### config.mk
export PLATFORM = ihp-sg13g2
export DESIGN_NAME = my_serial_port_flat
export DESIGN_NICKNAME = d
export VERILOG_FILES = /design/src/rtl/my_serial_port_if.sv /design/src/rtl/my_serial_port.sv /design/src/flat_wrapper.sv
export SDC_FILE = /design/constraint.sdc
export NUM_CORES = 1
export LEC_CHECK = 0
export ABC_CLOCK_PERIOD_IN_PS = 3480
export BUFFER_PORTS_ARGS = -buffer_cell sg13g2_buf_2
export CORE_UTILIZATION = 50
export DETAILED_ROUTE_END_ITERATION = 16
export PLACE_DENSITY = 0.72
export RECOVER_POWER = 25
export SYNTH_ARGS = -nofsm -noshare
export SYNTH_HDL_FRONTEND = slang
export SYNTH_SLANG_ARGS = --single-unit
### constraint.sdc
create_clock -name clock -period 3.48 [get_ports clock]
set_input_delay 0.696 -clock clock [delete_from_list [all_inputs] [get_ports clock]]
set_output_delay 0.696 -clock clock [all_outputs]
set_load 0.02 [all_outputs]
### src/rtl/my_serial_port_if.sv
// Memory-side serial link between the data memory and the UART peripheral.
interface my_serial_port_if;
  logic [7:0] serial_data_in;
  logic       serial_wren_in;
  logic       serial_rden_in;
  logic [7:0] serial_data_out;
  logic       serial_ready_out;
  logic       serial_valid_out;

  // Data memory side: pushes TX bytes, pops RX bytes.
  modport master (
    output serial_data_in,
    output serial_wren_in,
    output serial_rden_in,
    input  serial_data_out,
    input  serial_ready_out,
    input  serial_valid_out
  );

  // UART peripheral side.
  modport slave (
    input  serial_data_in,
    input  serial_wren_in,
    input  serial_rden_in,
    output serial_data_out,
    output serial_ready_out,
    output serial_valid_out
  );
endinterface

### src/rtl/my_serial_port.sv
// UART peripheral: 8N1 transmitter and receiver, each buffered by a small FIFO.
//
// TX FSM
//   state       | meaning
//   TX_IDLE     | line high; pops the FIFO head when one is waiting
//   TX_START    | start bit (0) for CLKS_PER_BIT cycles
//   TX_DATA     | 8 data bits, LSB first, CLKS_PER_BIT cycles each
//   TX_STOP     | stop bit (1) for CLKS_PER_BIT cycles
//
// RX FSM
//   state        | meaning
//   RX_IDLE      | waiting for a synchronized 1->0 transition
//   RX_START     | half a bit, then confirm the start bit is still 0
//   RX_DATA      | sample 8 bits at mid-bit, LSB first
//   RX_STOP      | sample the stop bit; push on 1, framing error on 0
//   RX_WAIT_HIGH | after a framing error, wait for the line to go high
//
// CLKS_PER_BIT must be even and >= 4; FIFO_DEPTH a power of 2, >= 2.
module my_serial_port #(
  parameter int CLKS_PER_BIT = 434,
  parameter int FIFO_DEPTH   = 4
) (
  input  logic             clock,
  input  logic             reset,
  my_serial_port_if.slave  bus,
  input  logic             uart_rxd_in,
  output logic             uart_txd_out,
  output logic             rx_overrun_out,
  output logic             rx_frame_err_out
);

  localparam int AW = $clog2(FIFO_DEPTH);
  localparam int CW = AW + 1;
  localparam int BW = $clog2(CLKS_PER_BIT);
  localparam logic [CW-1:0] FULL_CNT  = CW'(FIFO_DEPTH);
  localparam logic [BW-1:0] BAUD_LAST = BW'(CLKS_PER_BIT - 1);
  localparam logic [BW-1:0] BAUD_HALF = BW'(CLKS_PER_BIT / 2 - 1);

  typedef enum logic [1:0] {TX_IDLE, TX_START, TX_DATA, TX_STOP} tx_state_t;
  typedef enum logic [2:0] {RX_IDLE, RX_START, RX_DATA, RX_STOP, RX_WAIT_HIGH} rx_state_t;

  // ---------------- TX FIFO ----------------
  logic [7:0]    tx_mem [FIFO_DEPTH];
  logic [AW-1:0] tx_wr_ptr, tx_rd_ptr;
  logic [CW-1:0] tx_count;
  logic          tx_full, tx_push, tx_pop;

  assign tx_full              = (tx_count == FULL_CNT);
  assign bus.serial_ready_out = ~tx_full;
  assign tx_push              = bus.serial_wren_in & ~tx_full;

  // TX FIFO pointers and occupancy.
  always_ff @(posedge clock) begin
    if (!reset) begin
      tx_wr_ptr <= '0;
      tx_rd_ptr <= '0;
      tx_count  <= '0;
    end else begin
      if (tx_push) tx_wr_ptr <= tx_wr_ptr + AW'(1);
      if (tx_pop)  tx_rd_ptr <= tx_rd_ptr + AW'(1);
      if (tx_push && !tx_pop)      tx_count <= tx_count + CW'(1);
      else if (!tx_push && tx_pop) tx_count <= tx_count - CW'(1);
    end
  end

  // TX FIFO storage; stale entries are harmless once the pointers reset.
  always_ff @(posedge clock) begin
    if (reset && tx_push) tx_mem[tx_wr_ptr] <= bus.serial_data_in;
  end

  // ---------------- TX FSM ----------------
  tx_state_t     tx_state, tx_next;
  logic [BW-1:0] tx_baud;
  logic [2:0]    tx_bit_cnt;
  logic [7:0]    tx_shift;
  logic          tx_line;

  // TX state register.
  always_ff @(posedge clock) begin
    if (!reset) tx_state <= TX_IDLE;
    else        tx_state <= tx_next;
  end

  // TX next-state logic.
  always_comb begin
    tx_next = tx_state;
    case (tx_state)
      TX_IDLE:  if (tx_count != '0) tx_next = TX_START;
      TX_START: if (tx_baud == '0) tx_next = TX_DATA;
      TX_DATA:  if (tx_baud == '0 && tx_bit_cnt == 3'd7) tx_next = TX_STOP;
      TX_STOP:  if (tx_baud == '0) tx_next = TX_IDLE;
      default:  tx_next = TX_IDLE;
    endcase
  end

  // TX outputs: FIFO pop request and the line level for the next register.
  always_comb begin
    tx_pop  = 1'b0;
    tx_line = 1'b1;
    case (tx_state)
      TX_IDLE:  tx_pop  = (tx_count != '0);
      TX_START: tx_line = 1'b0;
      TX_DATA:  tx_line = tx_shift[0];
      default:  tx_line = 1'b1;
    endcase
  end

  // TX baud down-counter, bit counter, shift register and registered line.
  always_ff @(posedge clock) begin
    if (!reset) begin
      tx_baud      <= '0;
      tx_bit_cnt   <= '0;
      tx_shift     <= '0;
      uart_txd_out <= 1'b1;
    end else begin
      uart_txd_out <= tx_line;
      if (tx_pop) begin
        tx_shift   <= tx_mem[tx_rd_ptr];
        tx_baud    <= BAUD_LAST;
        tx_bit_cnt <= '0;
      end else if (tx_state != TX_IDLE) begin
        if (tx_baud == '0) begin
          tx_baud <= BAUD_LAST;
          if (tx_state == TX_DATA) begin
            tx_shift   <= {1'b0, tx_shift[7:1]};
            tx_bit_cnt <= tx_bit_cnt + 3'd1;
          end
        end else begin
          tx_baud <= tx_baud - BW'(1);
        end
      end
    end
  end

  // ---------------- RX synchronizer ----------------
  logic rx_s1, rx_s2, rx_d;

  // Two-flop synchronizer plus one delayed copy for falling-edge detection.
  always_ff @(posedge clock) begin
    if (!reset) begin
      rx_s1 <= 1'b1;
      rx_s2 <= 1'b1;
      rx_d  <= 1'b1;
    end else begin
      rx_s1 <= uart_rxd_in;
      rx_s2 <= rx_s1;
      rx_d  <= rx_s2;
    end
  end

  // ---------------- RX FSM ----------------
  rx_state_t     rx_state, rx_next;
  logic [BW-1:0] rx_baud;
  logic [2:0]    rx_bit_cnt;
  logic [7:0]    rx_shift;
  logic          rx_push_req, rx_ferr_set;

  // RX state register.
  always_ff @(posedge clock) begin
    if (!reset) rx_state <= RX_IDLE;
    else        rx_state <= rx_next;
  end

  // RX next-state logic.
  always_comb begin
    rx_next = rx_state;
    case (rx_state)
      RX_IDLE:      if (rx_d && !rx_s2) rx_next = RX_START;
      RX_START:     if (rx_baud == '0) rx_next = rx_s2 ? RX_IDLE : RX_DATA;
      RX_DATA:      if (rx_baud == '0 && rx_bit_cnt == 3'd7) rx_next = RX_STOP;
      RX_STOP:      if (rx_baud == '0) rx_next = rx_s2 ? RX_IDLE : RX_WAIT_HIGH;
      RX_WAIT_HIGH: if (rx_s2) rx_next = RX_IDLE;
      default:      rx_next = RX_IDLE;
    endcase
  end

  // RX outputs: stop-bit verdict.
  always_comb begin
    rx_push_req = 1'b0;
    rx_ferr_set = 1'b0;
    if (rx_state == RX_STOP && rx_baud == '0) begin
      rx_push_req = rx_s2;
      rx_ferr_set = ~rx_s2;
    end
  end

  // RX baud down-counter (half bit first), bit counter and shift register.
  always_ff @(posedge clock) begin
    if (!reset) begin
      rx_baud    <= '0;
      rx_bit_cnt <= '0;
      rx_shift   <= '0;
    end else begin
      case (rx_state)
        RX_IDLE: begin
          rx_baud    <= BAUD_HALF;
          rx_bit_cnt <= '0;
        end
        RX_WAIT_HIGH: rx_baud <= BAUD_HALF;
        default: begin
          if (rx_baud == '0) begin
            rx_baud <= BAUD_LAST;
            if (rx_state == RX_DATA) begin
              rx_shift   <= {rx_s2, rx_shift[7:1]};
              rx_bit_cnt <= rx_bit_cnt + 3'd1;
            end
          end else begin
            rx_baud <= rx_baud - BW'(1);
          end
        end
      endcase
    end
  end

  // ---------------- RX FIFO ----------------
  logic [7:0]    rx_mem [FIFO_DEPTH];
  logic [AW-1:0] rx_wr_ptr, rx_rd_ptr;
  logic [CW-1:0] rx_count;
  logic          rx_full, rx_empty, rx_push, rx_pop;

  assign rx_full              = (rx_count == FULL_CNT);
  assign rx_empty             = (rx_count == '0);
  assign rx_pop               = bus.serial_rden_in & ~rx_empty;
  assign rx_push              = rx_push_req & (~rx_full | rx_pop);
  assign bus.serial_valid_out = ~rx_empty;
  assign bus.serial_data_out  = rx_empty ? 8'h00 : rx_mem[rx_rd_ptr];

  // RX FIFO pointers and occupancy; push and pop at full leave the count alone.
  always_ff @(posedge clock) begin
    if (!reset) begin
      rx_wr_ptr <= '0;
      rx_rd_ptr <= '0;
      rx_count  <= '0;
    end else begin
      if (rx_push) rx_wr_ptr <= rx_wr_ptr + AW'(1);
      if (rx_pop)  rx_rd_ptr <= rx_rd_ptr + AW'(1);
      if (rx_push && !rx_pop)      rx_count <= rx_count + CW'(1);
      else if (!rx_push && rx_pop) rx_count <= rx_count - CW'(1);
    end
  end

  // RX FIFO storage.
  always_ff @(posedge clock) begin
    if (reset && rx_push) rx_mem[rx_wr_ptr] <= rx_shift;
  end

  // Sticky error flags, cleared only by reset.
  always_ff @(posedge clock) begin
    if (!reset) begin
      rx_overrun_out   <= 1'b0;
      rx_frame_err_out <= 1'b0;
    end else begin
      if (rx_push_req && !rx_push) rx_overrun_out   <= 1'b1;
      if (rx_ferr_set)             rx_frame_err_out <= 1'b1;
    end
  end

endmodule

### src/flat_wrapper.sv
// flat-port wrapper written by rule: the top's interface ports become plain ports
module my_serial_port_flat 
#(
  parameter int CLKS_PER_BIT = 434,
  parameter int FIFO_DEPTH   = 4
)
  (clock, reset, uart_rxd_in, uart_txd_out, rx_overrun_out, rx_frame_err_out, bus_serial_data_in, bus_serial_wren_in, bus_serial_rden_in, bus_serial_data_out, bus_serial_ready_out, bus_serial_valid_out);
  my_serial_port_if bus_i ();
  input  logic clock;
  input  logic reset;
  input  logic uart_rxd_in;
  output logic uart_txd_out;
  output logic rx_overrun_out;
  output logic rx_frame_err_out;
  input wire logic [$bits(bus_i.serial_data_in)-1:0] bus_serial_data_in;
  input wire logic [$bits(bus_i.serial_wren_in)-1:0] bus_serial_wren_in;
  input wire logic [$bits(bus_i.serial_rden_in)-1:0] bus_serial_rden_in;
  output wire logic [$bits(bus_i.serial_data_out)-1:0] bus_serial_data_out;
  output wire logic [$bits(bus_i.serial_ready_out)-1:0] bus_serial_ready_out;
  output wire logic [$bits(bus_i.serial_valid_out)-1:0] bus_serial_valid_out;
  assign bus_i.serial_data_in = bus_serial_data_in;
  assign bus_i.serial_wren_in = bus_serial_wren_in;
  assign bus_i.serial_rden_in = bus_serial_rden_in;
  assign bus_serial_data_out = bus_i.serial_data_out;
  assign bus_serial_ready_out = bus_i.serial_ready_out;
  assign bus_serial_valid_out = bus_i.serial_valid_out;
  my_serial_port #(.CLKS_PER_BIT(CLKS_PER_BIT), .FIFO_DEPTH(FIFO_DEPTH)) u_core (.clock(clock), .reset(reset), .bus(bus_i), .uart_rxd_in(uart_rxd_in), .uart_txd_out(uart_txd_out), .rx_overrun_out(rx_overrun_out), .rx_frame_err_out(rx_frame_err_out));
endmodule
## After elaboration in Yosys (flattened, before gate mapping)

Memories as Yosys holds them, arrays and structs flattened. A register that Yosys moved wholly into a read port is not among the register bits.
Index checks and enable logic that the tools add are counted.

- Bitwise operators: 11
- Reductions and logical operators: 40
- Equal/unequal tests: 20
- Add/sub/neg operators: 12
- Mux-type cells: 42

Operator list:

| cell | number |
|---|---|
| $mux W8 | 6 |
| $mux W3 | 12 |
| $mux W9 | 4 |
| $logic_not A9 Y1 | 2 |
| $mux W2 | 9 |
| $sub A9 B1 Y9 const B | 2 |
| $ne A2 B1 Y1 const B | 8 |
| $reduce_bool A2 Y1 | 8 |
| $eq A3 B3 Y1 const B | 5 |
| $pmux W3 S5 | 1 |
| $add A3 B1 Y3 const B | 4 |
| $reduce_and A3 Y1 | 4 |
| $logic_and A1 B1 Y1 | 11 |
| $add A2 B1 Y2 const B | 4 |
| $pmux W2 S4 | 1 |
| $mux W1 | 7 |
| $not A1 Y1 | 7 |
| $eq A3 B2 Y1 const B | 2 |
| $logic_not A3 Y1 | 2 |
| $pmux W3 S2 | 1 |
| $sub A3 B1 Y3 const B | 2 |
| $logic_not A1 Y1 | 5 |
| $reduce_and A5 Y1 | 1 |
| $eq A2 B2 Y1 const B | 2 |
| other kinds (12) | 15 |

- Register bits: 65
- Memories: 2
- Bits in writable memories: 64
- Output and inout bits: 13
- Input bits: 13
- Logic and storage cells: 150

Memory list:

| memory | words | width | read ports | clocked after Yosys merged registers in | wr ports | line | source |
|---|---|---|---|---|---|---|---|
| u_core.rx_mem | 4 | 8 | 1 | 1 | 1 | my_serial_port.sv:216 | `logic [7:0] rx_mem [FIFO_DEPTH];` |
| u_core.tx_mem | 4 | 8 | 1 | 1 | 1 | my_serial_port.sv:43 | `logic [7:0] tx_mem [FIFO_DEPTH];` |

## Depth between registers and ports, before layout

Gate-level depths: netlist of the first run.

- Depth after elaboration: 9
- Mapped depth: 8
- Gate-level depth less buffers: 5

## Least setup slack after synthesis of the first run

Ideal clock, no wire load.

- Path type: register to output
- From: register with a tool-made name
- To: output bus_serial_data_out[0]
- Data arrival time: 0.850 ns
- Data required time: 2.784 ns
- Slack: 1.934 ns
- Cell stages (with the launch flop): 4
- Buffers on the path: 1
- Cells stage by stage: dfrbpq_1 > buf_1 > mux4_1 > nor2b_1

RTL lines:

| what | line | source |
|---|---|---|
| end, declared | flat_wrapper.sv:18 | `output wire logic [$bits(bus_i.serial_data_out)-1:0] bus_serial_data_out;` |

==> flow_summary.json, run 1 <==
{
  "status": "complete, but fails checks",
  "violations": "fanout limit",
  "synth.distinct_cells": 35,
  "layout.nets": 728,
  "grtUsageTotal_pct": 6.94,
  "p_comb_share_pct": 10.0,
  "p_sw_mw": 0.901,
  "wl_um": 16800,
  "switching_share_pct": 18.4,
  "cts_tree": "built",
  "cts_setup_buffers": 0,
  "grt_max_degree": 17,
  "start_util_pct": 51.4,
  "tns_ns": 0,
  "synth_top_cell_area_share_pct": 57.0,
  "ys_ff_latch": 133,
  "critPathLaunchType": "flip-flop",
  "p_clk_share_pct": 39.1,
  "area_delta_synth_final_pct": 21.3,
  "slew_violations": 0,
  "whs_ns": 0.269,
  "hold_buffers": 0,
  "synth_cells": 523,
  "syn_area_sq_um": 11400,
  "wire_per_inst_um": 23.4,
  "portBuffers": 25,
  "fin_util_pct": 62.4,
  "grt_pass1_wl_um": 27600,
  "worstPathArrival_ns": 1.33,
  "synth_common_cells": "dfrbpq_1, mux2_1, nor2_1",
  "cts-root-buf": "buf_8",
  "drv_fanout": 1,
  "ys_warn_count": 1,
  "drive_above_1_share_pct": 10.6,
  "design.portCount": 26,
  "slew-limit-headroom_pct": 65.3,
  "fmax_mhz": 493,
  "postRouteAntennaNets": 0,
  "antenna_cells": 0,
  "cts-resized-gates": 0,
  "first_global_vias": 4339,
  "synth_area_leaders": "dfrbpq_1, mux2_1, mux4_1",
  "drc_errors": 0,
  "crit_fanout": 8,
  "dominantRegCellSynth": "dfrbpq_1",
  "cap_viol_max_count": 0,
  "cp-end-kind": "output port",
  "worstReg2RegEnd": "u_core.rx_mem[0][4]",
  "cts_buffers": 49,
  "min_to": "u_core.rx_s2",
  "rr_worst_depth": 5,
  "min_path_cells": 1,
  "core_area_sq_um": 22200,
  "nWellTaps": 0,
  "power.density_nw_per_um2": 354,
  "final.period_utilization_pct": 58.3,
  "die_w_um": 186,
  "irDropWorstVdd_v": 0.00955,
  "rsz0062_at_grt": "false",
  "min_from": "u_core.rx_s1",
  "die-area_sq_um": 34700,
  "ys_seq_area_share_pct": 57.0,
  "fillCellCount": 1057,
  "first_pass_iters": 4,
  "drtIter0Drc": 182,
  "critPathRequiredTime_ns": 2.78,
  "place.detailed.hpwl_um": 11700,
  "die_h_um": 186,
  "yosysMostFrequentCell": "dfrbpq_1",
  "intPower_mw": 4.01,
  "synth_top_cell_by_area": "dfrbpq_1",
  "sequentialPowerShare_pct": 50.8,
  "globalRouteOverflowTotal": 0,
  "cts.clk_slew.worst_paths_ns": 0.02,
  "avgSynthCellArea_sq_um": 21.8,
  "clockBufferDepth": 3,
  "fin_skew_ns": 0.0130,
  "antenna_found_initial": 0,
  "clock_latency_ns": 0.37,
  "critPathKind": "reg -> out",
  "period_needed_ns": 2.03,
  "p_leak_nw": 619,
  "r2r_slack_ns": 1.47,
  "hold_class": "reg -> reg",
  "clkSinkCount": 133,
  "row_count": 39,
  "place_congestion": 0.459,
  "h-tree-depth": 5,
  "tightestPinTransition_ns": 0.869,
  "r2r_start": "u_core.rx_baud[0]",
  "finalSetupViolations": 0,
  "finalHoldViolations": 0,
  "num_vias": 4022,
  "viasPerCell": 5.60
}
layout make-up:
cell class	count	area [sq um]	area share, %
Inverter	16	88.9	0.641
Sequential cell	133	6520	47.0
Multi-Input combinational cell	337	4390	31.7
Clock inverter	5	27.2	0.196
Clock buffer	49	1500	10.9
Timing Repair Buffer	45	368	2.66
Tie cell	133	965	6.96
power groups by stage:
stage / clock (mW) / sequential (mW) / combinational (mW)
floorplan: 0 / 2.46 / 0.428
global placement: 0 / 2.50 / 0.473
detailed placement: 0 / 2.51 / 0.486
CTS: 1.94 / 2.50 / 0.492
global route: 2.02 / 2.52 / 0.552
finish: 1.92 / 2.50 / 0.493
state kept, by name, indices dropped and copies added, names as in the netlist, 2 cells and up, named ones only:
signal	count
u_core.rx_count	3
u_core.tx_mem	32
u_core.rx_state	3
u_core.tx_wr_ptr	2
u_core.tx_bit_cnt	3
u_core.tx_baud	9
u_core.rx_shift	8
u_core.rx_rd_ptr	2
u_core.rx_mem	32
u_core.tx_rd_ptr	2
u_core.tx_count	3
u_core.rx_wr_ptr	2
u_core.rx_baud	9
u_core.rx_bit_cnt	3
u_core.tx_shift	8
u_core.tx_state	2
cell families (layout without fill, tap and decap cells):
| group | count (synthesis) | in the layout | synth area share [%] |
|---|---|---|---|
| other cells | 1 | 133 | 0.0635 |
| simple gates | 166 | 166 | 13.0 |
| compound gates | 48 | 48 | 4.05 |
| xor+xnor | 24 | 24 | 3.05 |
| flops | 133 | 133 | 57.0 |
| mux | 99 | 99 | 18.5 |
| buf+inv | 52 | 115 | 4.27 |
cells in the final DEF, fill, tap and decap left out, drive strengths merged:
| cell type | instances |
|---|---|
| and2 | 10 |
| and4 | 5 |
| inv | 21 |
| a21oi | 19 |
| mux4 | 16 |
| nand3b | 2 |
| mux2 | 83 |
| a21o | 3 |
| buf | 94 |
| or2 | 5 |
| xnor2 | 15 |
| and3 | 2 |
| nor3 | 17 |
| nor2b | 18 |
| nand3 | 12 |
| nor2 | 54 |
| a221oi | 2 |
| nand4 | 10 |
| tiehi | 133 |
| dfrbpq | 133 |
| xor2 | 9 |
| nor4 | 4 |
| or3 | 4 |
| nand2b | 3 |
| nand2 | 20 |
| o21ai | 24 |
critical path, cell delays in order (launching register included):
cell      delay (ns)
dfrbpq_1        0.45
mux4_1          0.33
nor2b_1         0.08
buf_2           0.11
stage by stage:
stage | power, mW | setup slack [ns] | area, sq um | instances
6_report | 4.91 | 1.45 | 13900 | 718
5_1_grt | 5.09 | 1.30 | 13900 | 718
4_1_cts | 4.93 | 1.42 | 13900 | 718
3_5_place_dp | 3.00 | 1.31 | 12400 | 664
3_3_place_gp | 2.98 | 1.29 | 12400 | 664
2_1_floorplan | 2.89 | 1.93 | 12400 | 655
how the worst max path moves through the flow:
stage	endpoint	slack, ns	cells past startpoint
2_1_floorplan	bus_serial_data_out[0]	1.93	3
3_3_place_gp	u_core.tx_mem[0][3]	1.29	6
3_5_place_dp	u_core.tx_mem[0][2]	1.31	6
4_1_cts	bus_serial_data_out[4]	1.42	3
5_1_grt	u_core.rx_mem[0][3]	1.30	5
6_report	bus_serial_data_out[1]	1.45	3
routing by layer:
layer   wire [um]  share of wire [%]  track usage, %  up-vias
Metal3       7240                 43            11.1       45
Metal5          0                  0               0        -
Metal1          -                  -               -     2214
Metal2       9390                 56            17.4     1763
Metal4        162               0.96               0        0
Note: power is estimated with default switching activity, not from simulation.
==> run 2, diff against run 1 <==
--- a/config.mk
+++ b/config.mk
@@ -5,7 +5,8 @@
 export SDC_FILE = /design/constraint.sdc
 export NUM_CORES = 1
 export LEC_CHECK = 0
-export ABC_CLOCK_PERIOD_IN_PS = 3480
+export ABC_AREA = 1
+export ABC_CLOCK_PERIOD_IN_PS = 2000
 export BUFFER_PORTS_ARGS = -buffer_cell sg13g2_buf_2
 export CORE_UTILIZATION = 50
 export DETAILED_ROUTE_END_ITERATION = 16
==> constraint.sdc (replaced) <==
create_clock -name clock -period 2 [get_ports clock]
set_input_delay 0.4 -clock clock [delete_from_list [all_inputs] [get_ports clock]]
set_output_delay 0.4 -clock clock [all_outputs]
set_load 0.02 [all_outputs]
==> run 2 against run 1 <==
Compared with the run above:
- the run still ends with fanout limit unresolved
- power grew 92%
- non-clock buffer count grew 27
- global-route usage grew 0.59 points
- routed wire length grew 10%
- critical path type unchanged
- critical endpoint is now bus_serial_data_out[0]
- largest power group unchanged
- highest routed layer unchanged
==> flow_summary.json, run 2 <==
{
  "status": "complete, but fails checks",
  "violations": "fanout limit",
  "first_global_vias": 5141,
  "dr_wl_metal3_um": 7200,
  "grt_pass1_wl_um": 30800,
  "design_area_sq_um": 14100,
  "max_stage_delay_ns": 0.18,
  "rsz0062_at_grt": "false",
  "place.detailed.hpwl_um": 13800,
  "clkSinkCount": 133,
  "core_area_sq_um": 22300,
  "die-area_sq_um": 34800,
  "hold_buffers": 0,
  "drv_fanout": 1,
  "ys_seq_area_share_pct": 56.7,
  "synth_top_cell_area_share_pct": 56.7,
  "clock_latency_ns": 0.37,
  "reg_top3": "u_core.rx_mem (32), u_core.tx_mem (32)",
  "critPathLaunchType": "flip-flop",
  "place_congestion": 0.456,
  "worstPathArrival_ns": 1.34,
  "h-tree-depth": 5,
  "layout_common_cells": "dfrbpq_1, tiehi, o21ai_1",
  "slew_violations": 0,
  "ys_warn_count": 1,
  "multiInputGateArea_sq_um": 4030,
  "wire_per_inst_um": 19.6,
  "finalSetupViolations": 0,
  "synth.distinct_cells": 28,
  "cp.depth": 7,
  "tightestPinTransition_ns": 0.364,
  "ys_ff_latch": 133,
  "num_vias": 5090,
  "first_pass_iters": 4,
  "postRouteAntennaNets": 0,
  "antenna_found_initial": 0,
  "power.density_nw_per_um2": 668,
  "crit_end": "bus_serial_data_out[0]",
  "r2r_start": "u_core.rx_baud[0]",
  "globalRouteOverflowTotal": 0,
  "tns_ns": 0,
  "place_area_sq_um": 12600,
  "critPathRequiredTime_ns": 1.60,
  "die_w_um": 187,
  "cp_cell_sequence": "inv_1 > buf_1 > buf_1 > a21oi_1 > o21ai_1 > a21oi_1 > buf_2",
  "yosysMostFrequentCell": "dfrbpq_1",
  "period_needed_ns": 1.74,
  "wl_metal4_um": 464,
  "seq_area_sq_um": 6520,
  "wl_um": 18500,
  "crit_slowest_cell": "buf_1",
  "fin_cells": 945,
  "cts_setup_buffers": 0,
  "p_leak_nw": 597,
  "critPathKind": "reg -> out",
  "fillCellCount": 1133,
  "irDropWorstVdd_v": 0.00747,
  "fmax_mhz": 574,
  "synth_top_cell_by_area": "dfrbpq_1",
  "antenna_cells": 0,
  "syn_area_sq_um": 11500,
  "synth_area_leaders": "dfrbpq_1, o21ai_1, a21oi_1",
  "drtIter0Drc": 284,
  "cap_viol_max_count": 0,
  "crit_fanout": 8,
  "r2r_slack_ns": 0.30,
  "cts-resized-gates": 0,
  "worstReg2RegEnd": "u_core.rx_mem[2][4]",
  "whs_ns": 0.211,
  "rr_worst_depth": 10,
  "crit_family": "buffers and inverters",
  "finalHoldViolations": 0,
  "critical_path_buf_inv_count": 4,
  "cts_tree": "built",
  "worst_slack_ns": 0.259,
  "synth_common_cells": "dfrbpq_1, o21ai_1, nand2_1",
  "fin_skew_ns": 0.00489,
  "layout.nets": 955,
  "wl_metal2_um": 10800,
  "grt_max_degree": 17,
  "nWellTaps": 0,
  "area_delta_synth_final_pct": 22.5,
  "hold_class": "in -> reg",
  "dominantRegCellSynth": "dfrbpq_1",
  "viasPerCell": 5.39,
  "final.period_utilization_pct": 87.0,
  "cts.clk_slew.worst_paths_ns": 0.02,
  "drive_above_1_share_pct": 7.94,
  "cts-root-buf": "buf_8",
  "post-place-ws_ns": 0.382,
  "slew-limit-headroom_pct": 85.5,
  "portBuffers": 25,
  "start_util_pct": 51.5,
  "synth_cells": 723,
  "row_count": 39,
  "avgSynthCellArea_sq_um": 15.9,
  "drc_errors": 0,
  "clockBufferDepth": 3,
  "place_inst": 891,
  "die_h_um": 187,
  "grtUsageTotal_pct": 7.54,
  "cts_buffers": 49,
  "design.portCount": 26,
  "cp-end-kind": "output port"
}
-- run 2: cell types whose count changed after synthesis, moves of 12 or more --
cell      previous run  this run
nand2b_1             3        34
nand3_1             12        35
inv_1               15        86
a21oi_1             18        95
nand2_1             19       109
mux4_1              16         0
o21ai_1             24       114
xnor2_1             15         3
mux2_1              83         0
nor2_1              53        41
-- run 2: area by class of cell --
class,count,area share (%)
inverter,87,3.36
tie,133,6.86
timing repair buffer,72,3.98
clock inverter,5,0.193
multi-input combinational,466,28.6
clock buffer,49,10.7
sequential,133,46.3
-- run 2: worst min path at each step --
stage          slack, ns           end    startpoint  cells past startpoint
6_report            0.21  u_core.rx_s1   uart_rxd_in                      2
5_1_grt             0.20  u_core.rx_s1   uart_rxd_in                      2
4_1_cts             0.20  u_core.rx_s1   uart_rxd_in                      2
3_5_place_dp        0.26  u_core.rx_s2  u_core.rx_s1                      1
3_3_place_gp        0.26  u_core.rx_s2  u_core.rx_s1                      1
2_1_floorplan       0.25  u_core.rx_s2  u_core.rx_s1                      1
-- run 2: worst reg2reg max path: stages (launching register included) --
cell,delay [ns]
dfrbpq_1,0.18
nor2_1,0.11
nand3_1,0.21
nor3_2,0.15
nand4_1,0.17
nor2_2,0.12
nand2b_2,0.08
nor2_2,0.09
nand3_1,0.14
buf_1,0.18
o21ai_1,0.13
-- run 2: per-layer routing --
metal | up-vias | part of all wire, % | track usage [%]
Metal4 | 0 | 2.5 | 0.180
Metal5 | - | 0 | 0
Metal1 | 2781 | - | -
Metal3 | 97 | 39 | 10.7
Metal2 | 2212 | 59 | 20.3
-- run 2: power by group --
group | switching, mW | internal, mW
logic | 1.01 | 0.547
clock network | 0.952 | 2.37
registers | 0.206 | 4.31
total | 2.17 | 7.23
-- run 2: per-stage QoR --
step	power [mW]	util, %
after floorplan	5.64	-
after global placement	6.02	56.3
after detailed placement	6.10	56.3
after CTS	9.45	63.2
after global routing	9.85	63.1
final	9.40	63.1
-- run 2: cell families after synthesis --
family | Yosys count | synth area share [%]
AO/OA/AOI/OAI | 211 | 16.7
XOR/XNOR | 6 | 0.758
buffers and inverters | 123 | 8.12
flip-flops | 133 | 56.7
other | 1 | 0.0632
AND/OR/NAND/NOR | 249 | 17.6
==> run 3, diff against run 2 <==
--- a/config.mk
+++ b/config.mk
@@ -10,7 +10,7 @@
 export BUFFER_PORTS_ARGS = -buffer_cell sg13g2_buf_2
 export CORE_UTILIZATION = 50
 export DETAILED_ROUTE_END_ITERATION = 16
-export PLACE_DENSITY = 0.72
+export PLACE_DENSITY = 0.69
 export RECOVER_POWER = 25
 export SYNTH_ARGS = -nofsm -noshare
 export SYNTH_HDL_FRONTEND = slang
==> run 3 against run 2 <==
Compared with the run above:
- the flow still finishes with violations (fanout limit)
- flip-flop and latch count unchanged
- core utilization barely moved
- critical path depth did not move
- sequential share of layout area barely moved
- combinational power about the same
- first-iteration DRC count shrank 19%
==> flow_summary.json, run 3 (same netlist as run 2, synthesis figures left out) <==
{
  "slew-limit-headroom_pct": 87.2,
  "drtIter0Drc": 229,
  "place_inst": 890,
  "drive_above_1_share_pct": 7.94,
  "p_leak_nw": 594,
  "violations": "fanout limit",
  "design.portCount": 26,
  "drc_errors": 0,
  "crit_fanout": 7,
  "antenna_cells": 0,
  "finalSetupViolations": 0,
  "h-tree-depth": 5,
  "globalRouteOverflowTotal": 0,
  "core_area_sq_um": 22300,
  "fin_skew_ns": 0.00725,
  "min_from": "uart_rxd_in",
  "min_to": "u_core.rx_s1",
  "switching_share_pct": 23.1,
  "final.period_utilization_pct": 86.9,
  "hold_buffers": 0,
  "tns_ns": 0,
  "critPathKind": "reg -> out",
  "viasPerCell": 5.42,
  "fmax_mhz": 576,
  "r2r_start": "u_core.rx_baud[0]",
  "sequentialPowerShare_pct": 48.1,
  "cts-resized-gates": 0,
  "grt_max_degree": 17,
  "worstPathArrival_ns": 1.34,
  "critPathLaunchType": "flip-flop",
  "p_comb_share_pct": 16.5,
  "finalHoldViolations": 0,
  "cp-end-kind": "output port",
  "drv_fanout": 1,
  "clkSinkCount": 133,
  "max_stage_delay_ns": 0.18,
  "die-area_sq_um": 34800,
  "layout.nets": 954,
  "clockBufferDepth": 3,
  "row_count": 39,
  "worstReg2RegEnd": "u_core.rx_mem[1][2]",
  "power.density_nw_per_um2": 668,
  "start_util_pct": 51.5,
  "intPower_mw": 7.23,
  "p_sw_mw": 2.17,
  "cts_tree": "built",
  "die_h_um": 187,
  "first_pass_iters": 4,
  "fin_cells": 944,
  "slew_violations": 0,
  "cts-root-buf": "buf_8",
  "cts.clk_slew.worst_paths_ns": 0.02,
  "period_needed_ns": 1.74,
  "postRouteAntennaNets": 0,
  "num_vias": 5120,
  "place.detailed.hpwl_um": 13600,
  "cts_setup_buffers": 0,
  "cap_viol_max_count": 0,
  "wl_um": 18300,
  "status": "complete, but fails checks",
  "rsz0062_at_grt": "false",
  "p_clk_share_pct": 35.4,
  "portBuffers": 25,
  "clock_latency_ns": 0.37,
  "layout_common_cells": "dfrbpq_1, tiehi, o21ai_1",
  "rr_worst_depth": 10,
  "min_path_cells": 2,
  "critPathRequiredTime_ns": 1.60,
  "first_global_vias": 5133,
  "cts_buffers": 49,
  "nWellTaps": 0,
  "reg_top3": "u_core.rx_mem (32), u_core.tx_mem (32)",
  "antenna_found_initial": 0,
  "die_w_um": 187,
  "hold_class": "in -> reg",
  "place_congestion": 0.466,
  "grt_pass1_wl_um": 30700,
  "irDropWorstVdd_v": 0.0110,
  "grtUsageTotal_pct": 7.48,
  "wire_per_inst_um": 19.3,
  "area_delta_synth_final_pct": 22.5,
  "crit_slowest_cell": "dfrbpq_1",
  "cp_cell_sequence": "inv_1 > buf_1 > buf_1 > a21oi_1 > o21ai_1 > a21oi_1 > buf_2",
  "fin_util_pct": 63.1,
  "r2r_slack_ns": 0.26,
  "tightestPinTransition_ns": 0.322
}
## run 3: worst max-delay path by stage
stage	start	end	slack, ns
2_1_floorplan	u_core.rx_baud[0]	u_core.rx_mem[0][1]	0.61
3_3_place_gp	u_core.tx_state[1]	u_core.tx_shift[1]	0.41
3_5_place_dp	u_core.rx_baud[0]	u_core.rx_mem[1][2]	0.33
4_1_cts	flip-flop	bus_serial_data_out[6]	0.23
5_1_grt	u_core.rx_baud[0]	u_core.rx_mem[0][7]	0.06
6_report	flip-flop	bus_serial_data_out[6]	0.26
## run 3: cell type report
cell class                      count  area [sq um]
Clock inverter                      5          27.2
Fill cell                        1142          8220
Multi-Input combinational cell    466          4030
Sequential cell                   133          6520
Timing Repair Buffer               71           553
Tie cell                          133           965
Inverter                           87           474
Clock buffer                       49          1500
## run 3: power groups by stage
stage / logic (mW) / registers (mW) / clock network, mW
3_3_place_gp: 1.48 / 4.53 / 0
6_report: 1.55 / 4.52 / 3.33
4_1_cts: 1.56 / 4.52 / 3.37
3_5_place_dp: 1.54 / 4.55 / 0
2_1_floorplan: 1.17 / 4.48 / 0
5_1_grt: 1.78 / 4.56 / 3.50
## run 3: worst max-delay path, delay by kind of cell, from the launching register on
family | cells | cell delay, ns
buf+inv | 4 | 0.57
compound gates | 3 | 0.21
flops | 1 | 0.18
## run 3: through the flow
step	instance area (sq um)	hold slack [ns]	worst slack (ns)	power, mW
final	14100	0.206	0.262	9.40
after global placement	12600	0.260	0.413	6.01
after global routing	14100	0.190	0.0574	9.84
after detailed placement	12600	0.262	0.327	6.09
after CTS	14100	0.192	0.234	9.45
after floorplan	12400	0.253	0.609	5.64
## run 3: layer usage
| layer | up-vias | global-route usage, % | wire [um] |
|---|---|---|---|
| Metal5 | - | 0 | 6 |
| Metal4 | 2 | 0.0772 | 422 |
| Metal2 | 2248 | 20.3 | 10700 |
| Metal1 | 2782 | - | - |
| Metal3 | 88 | 10.6 | 7160 |
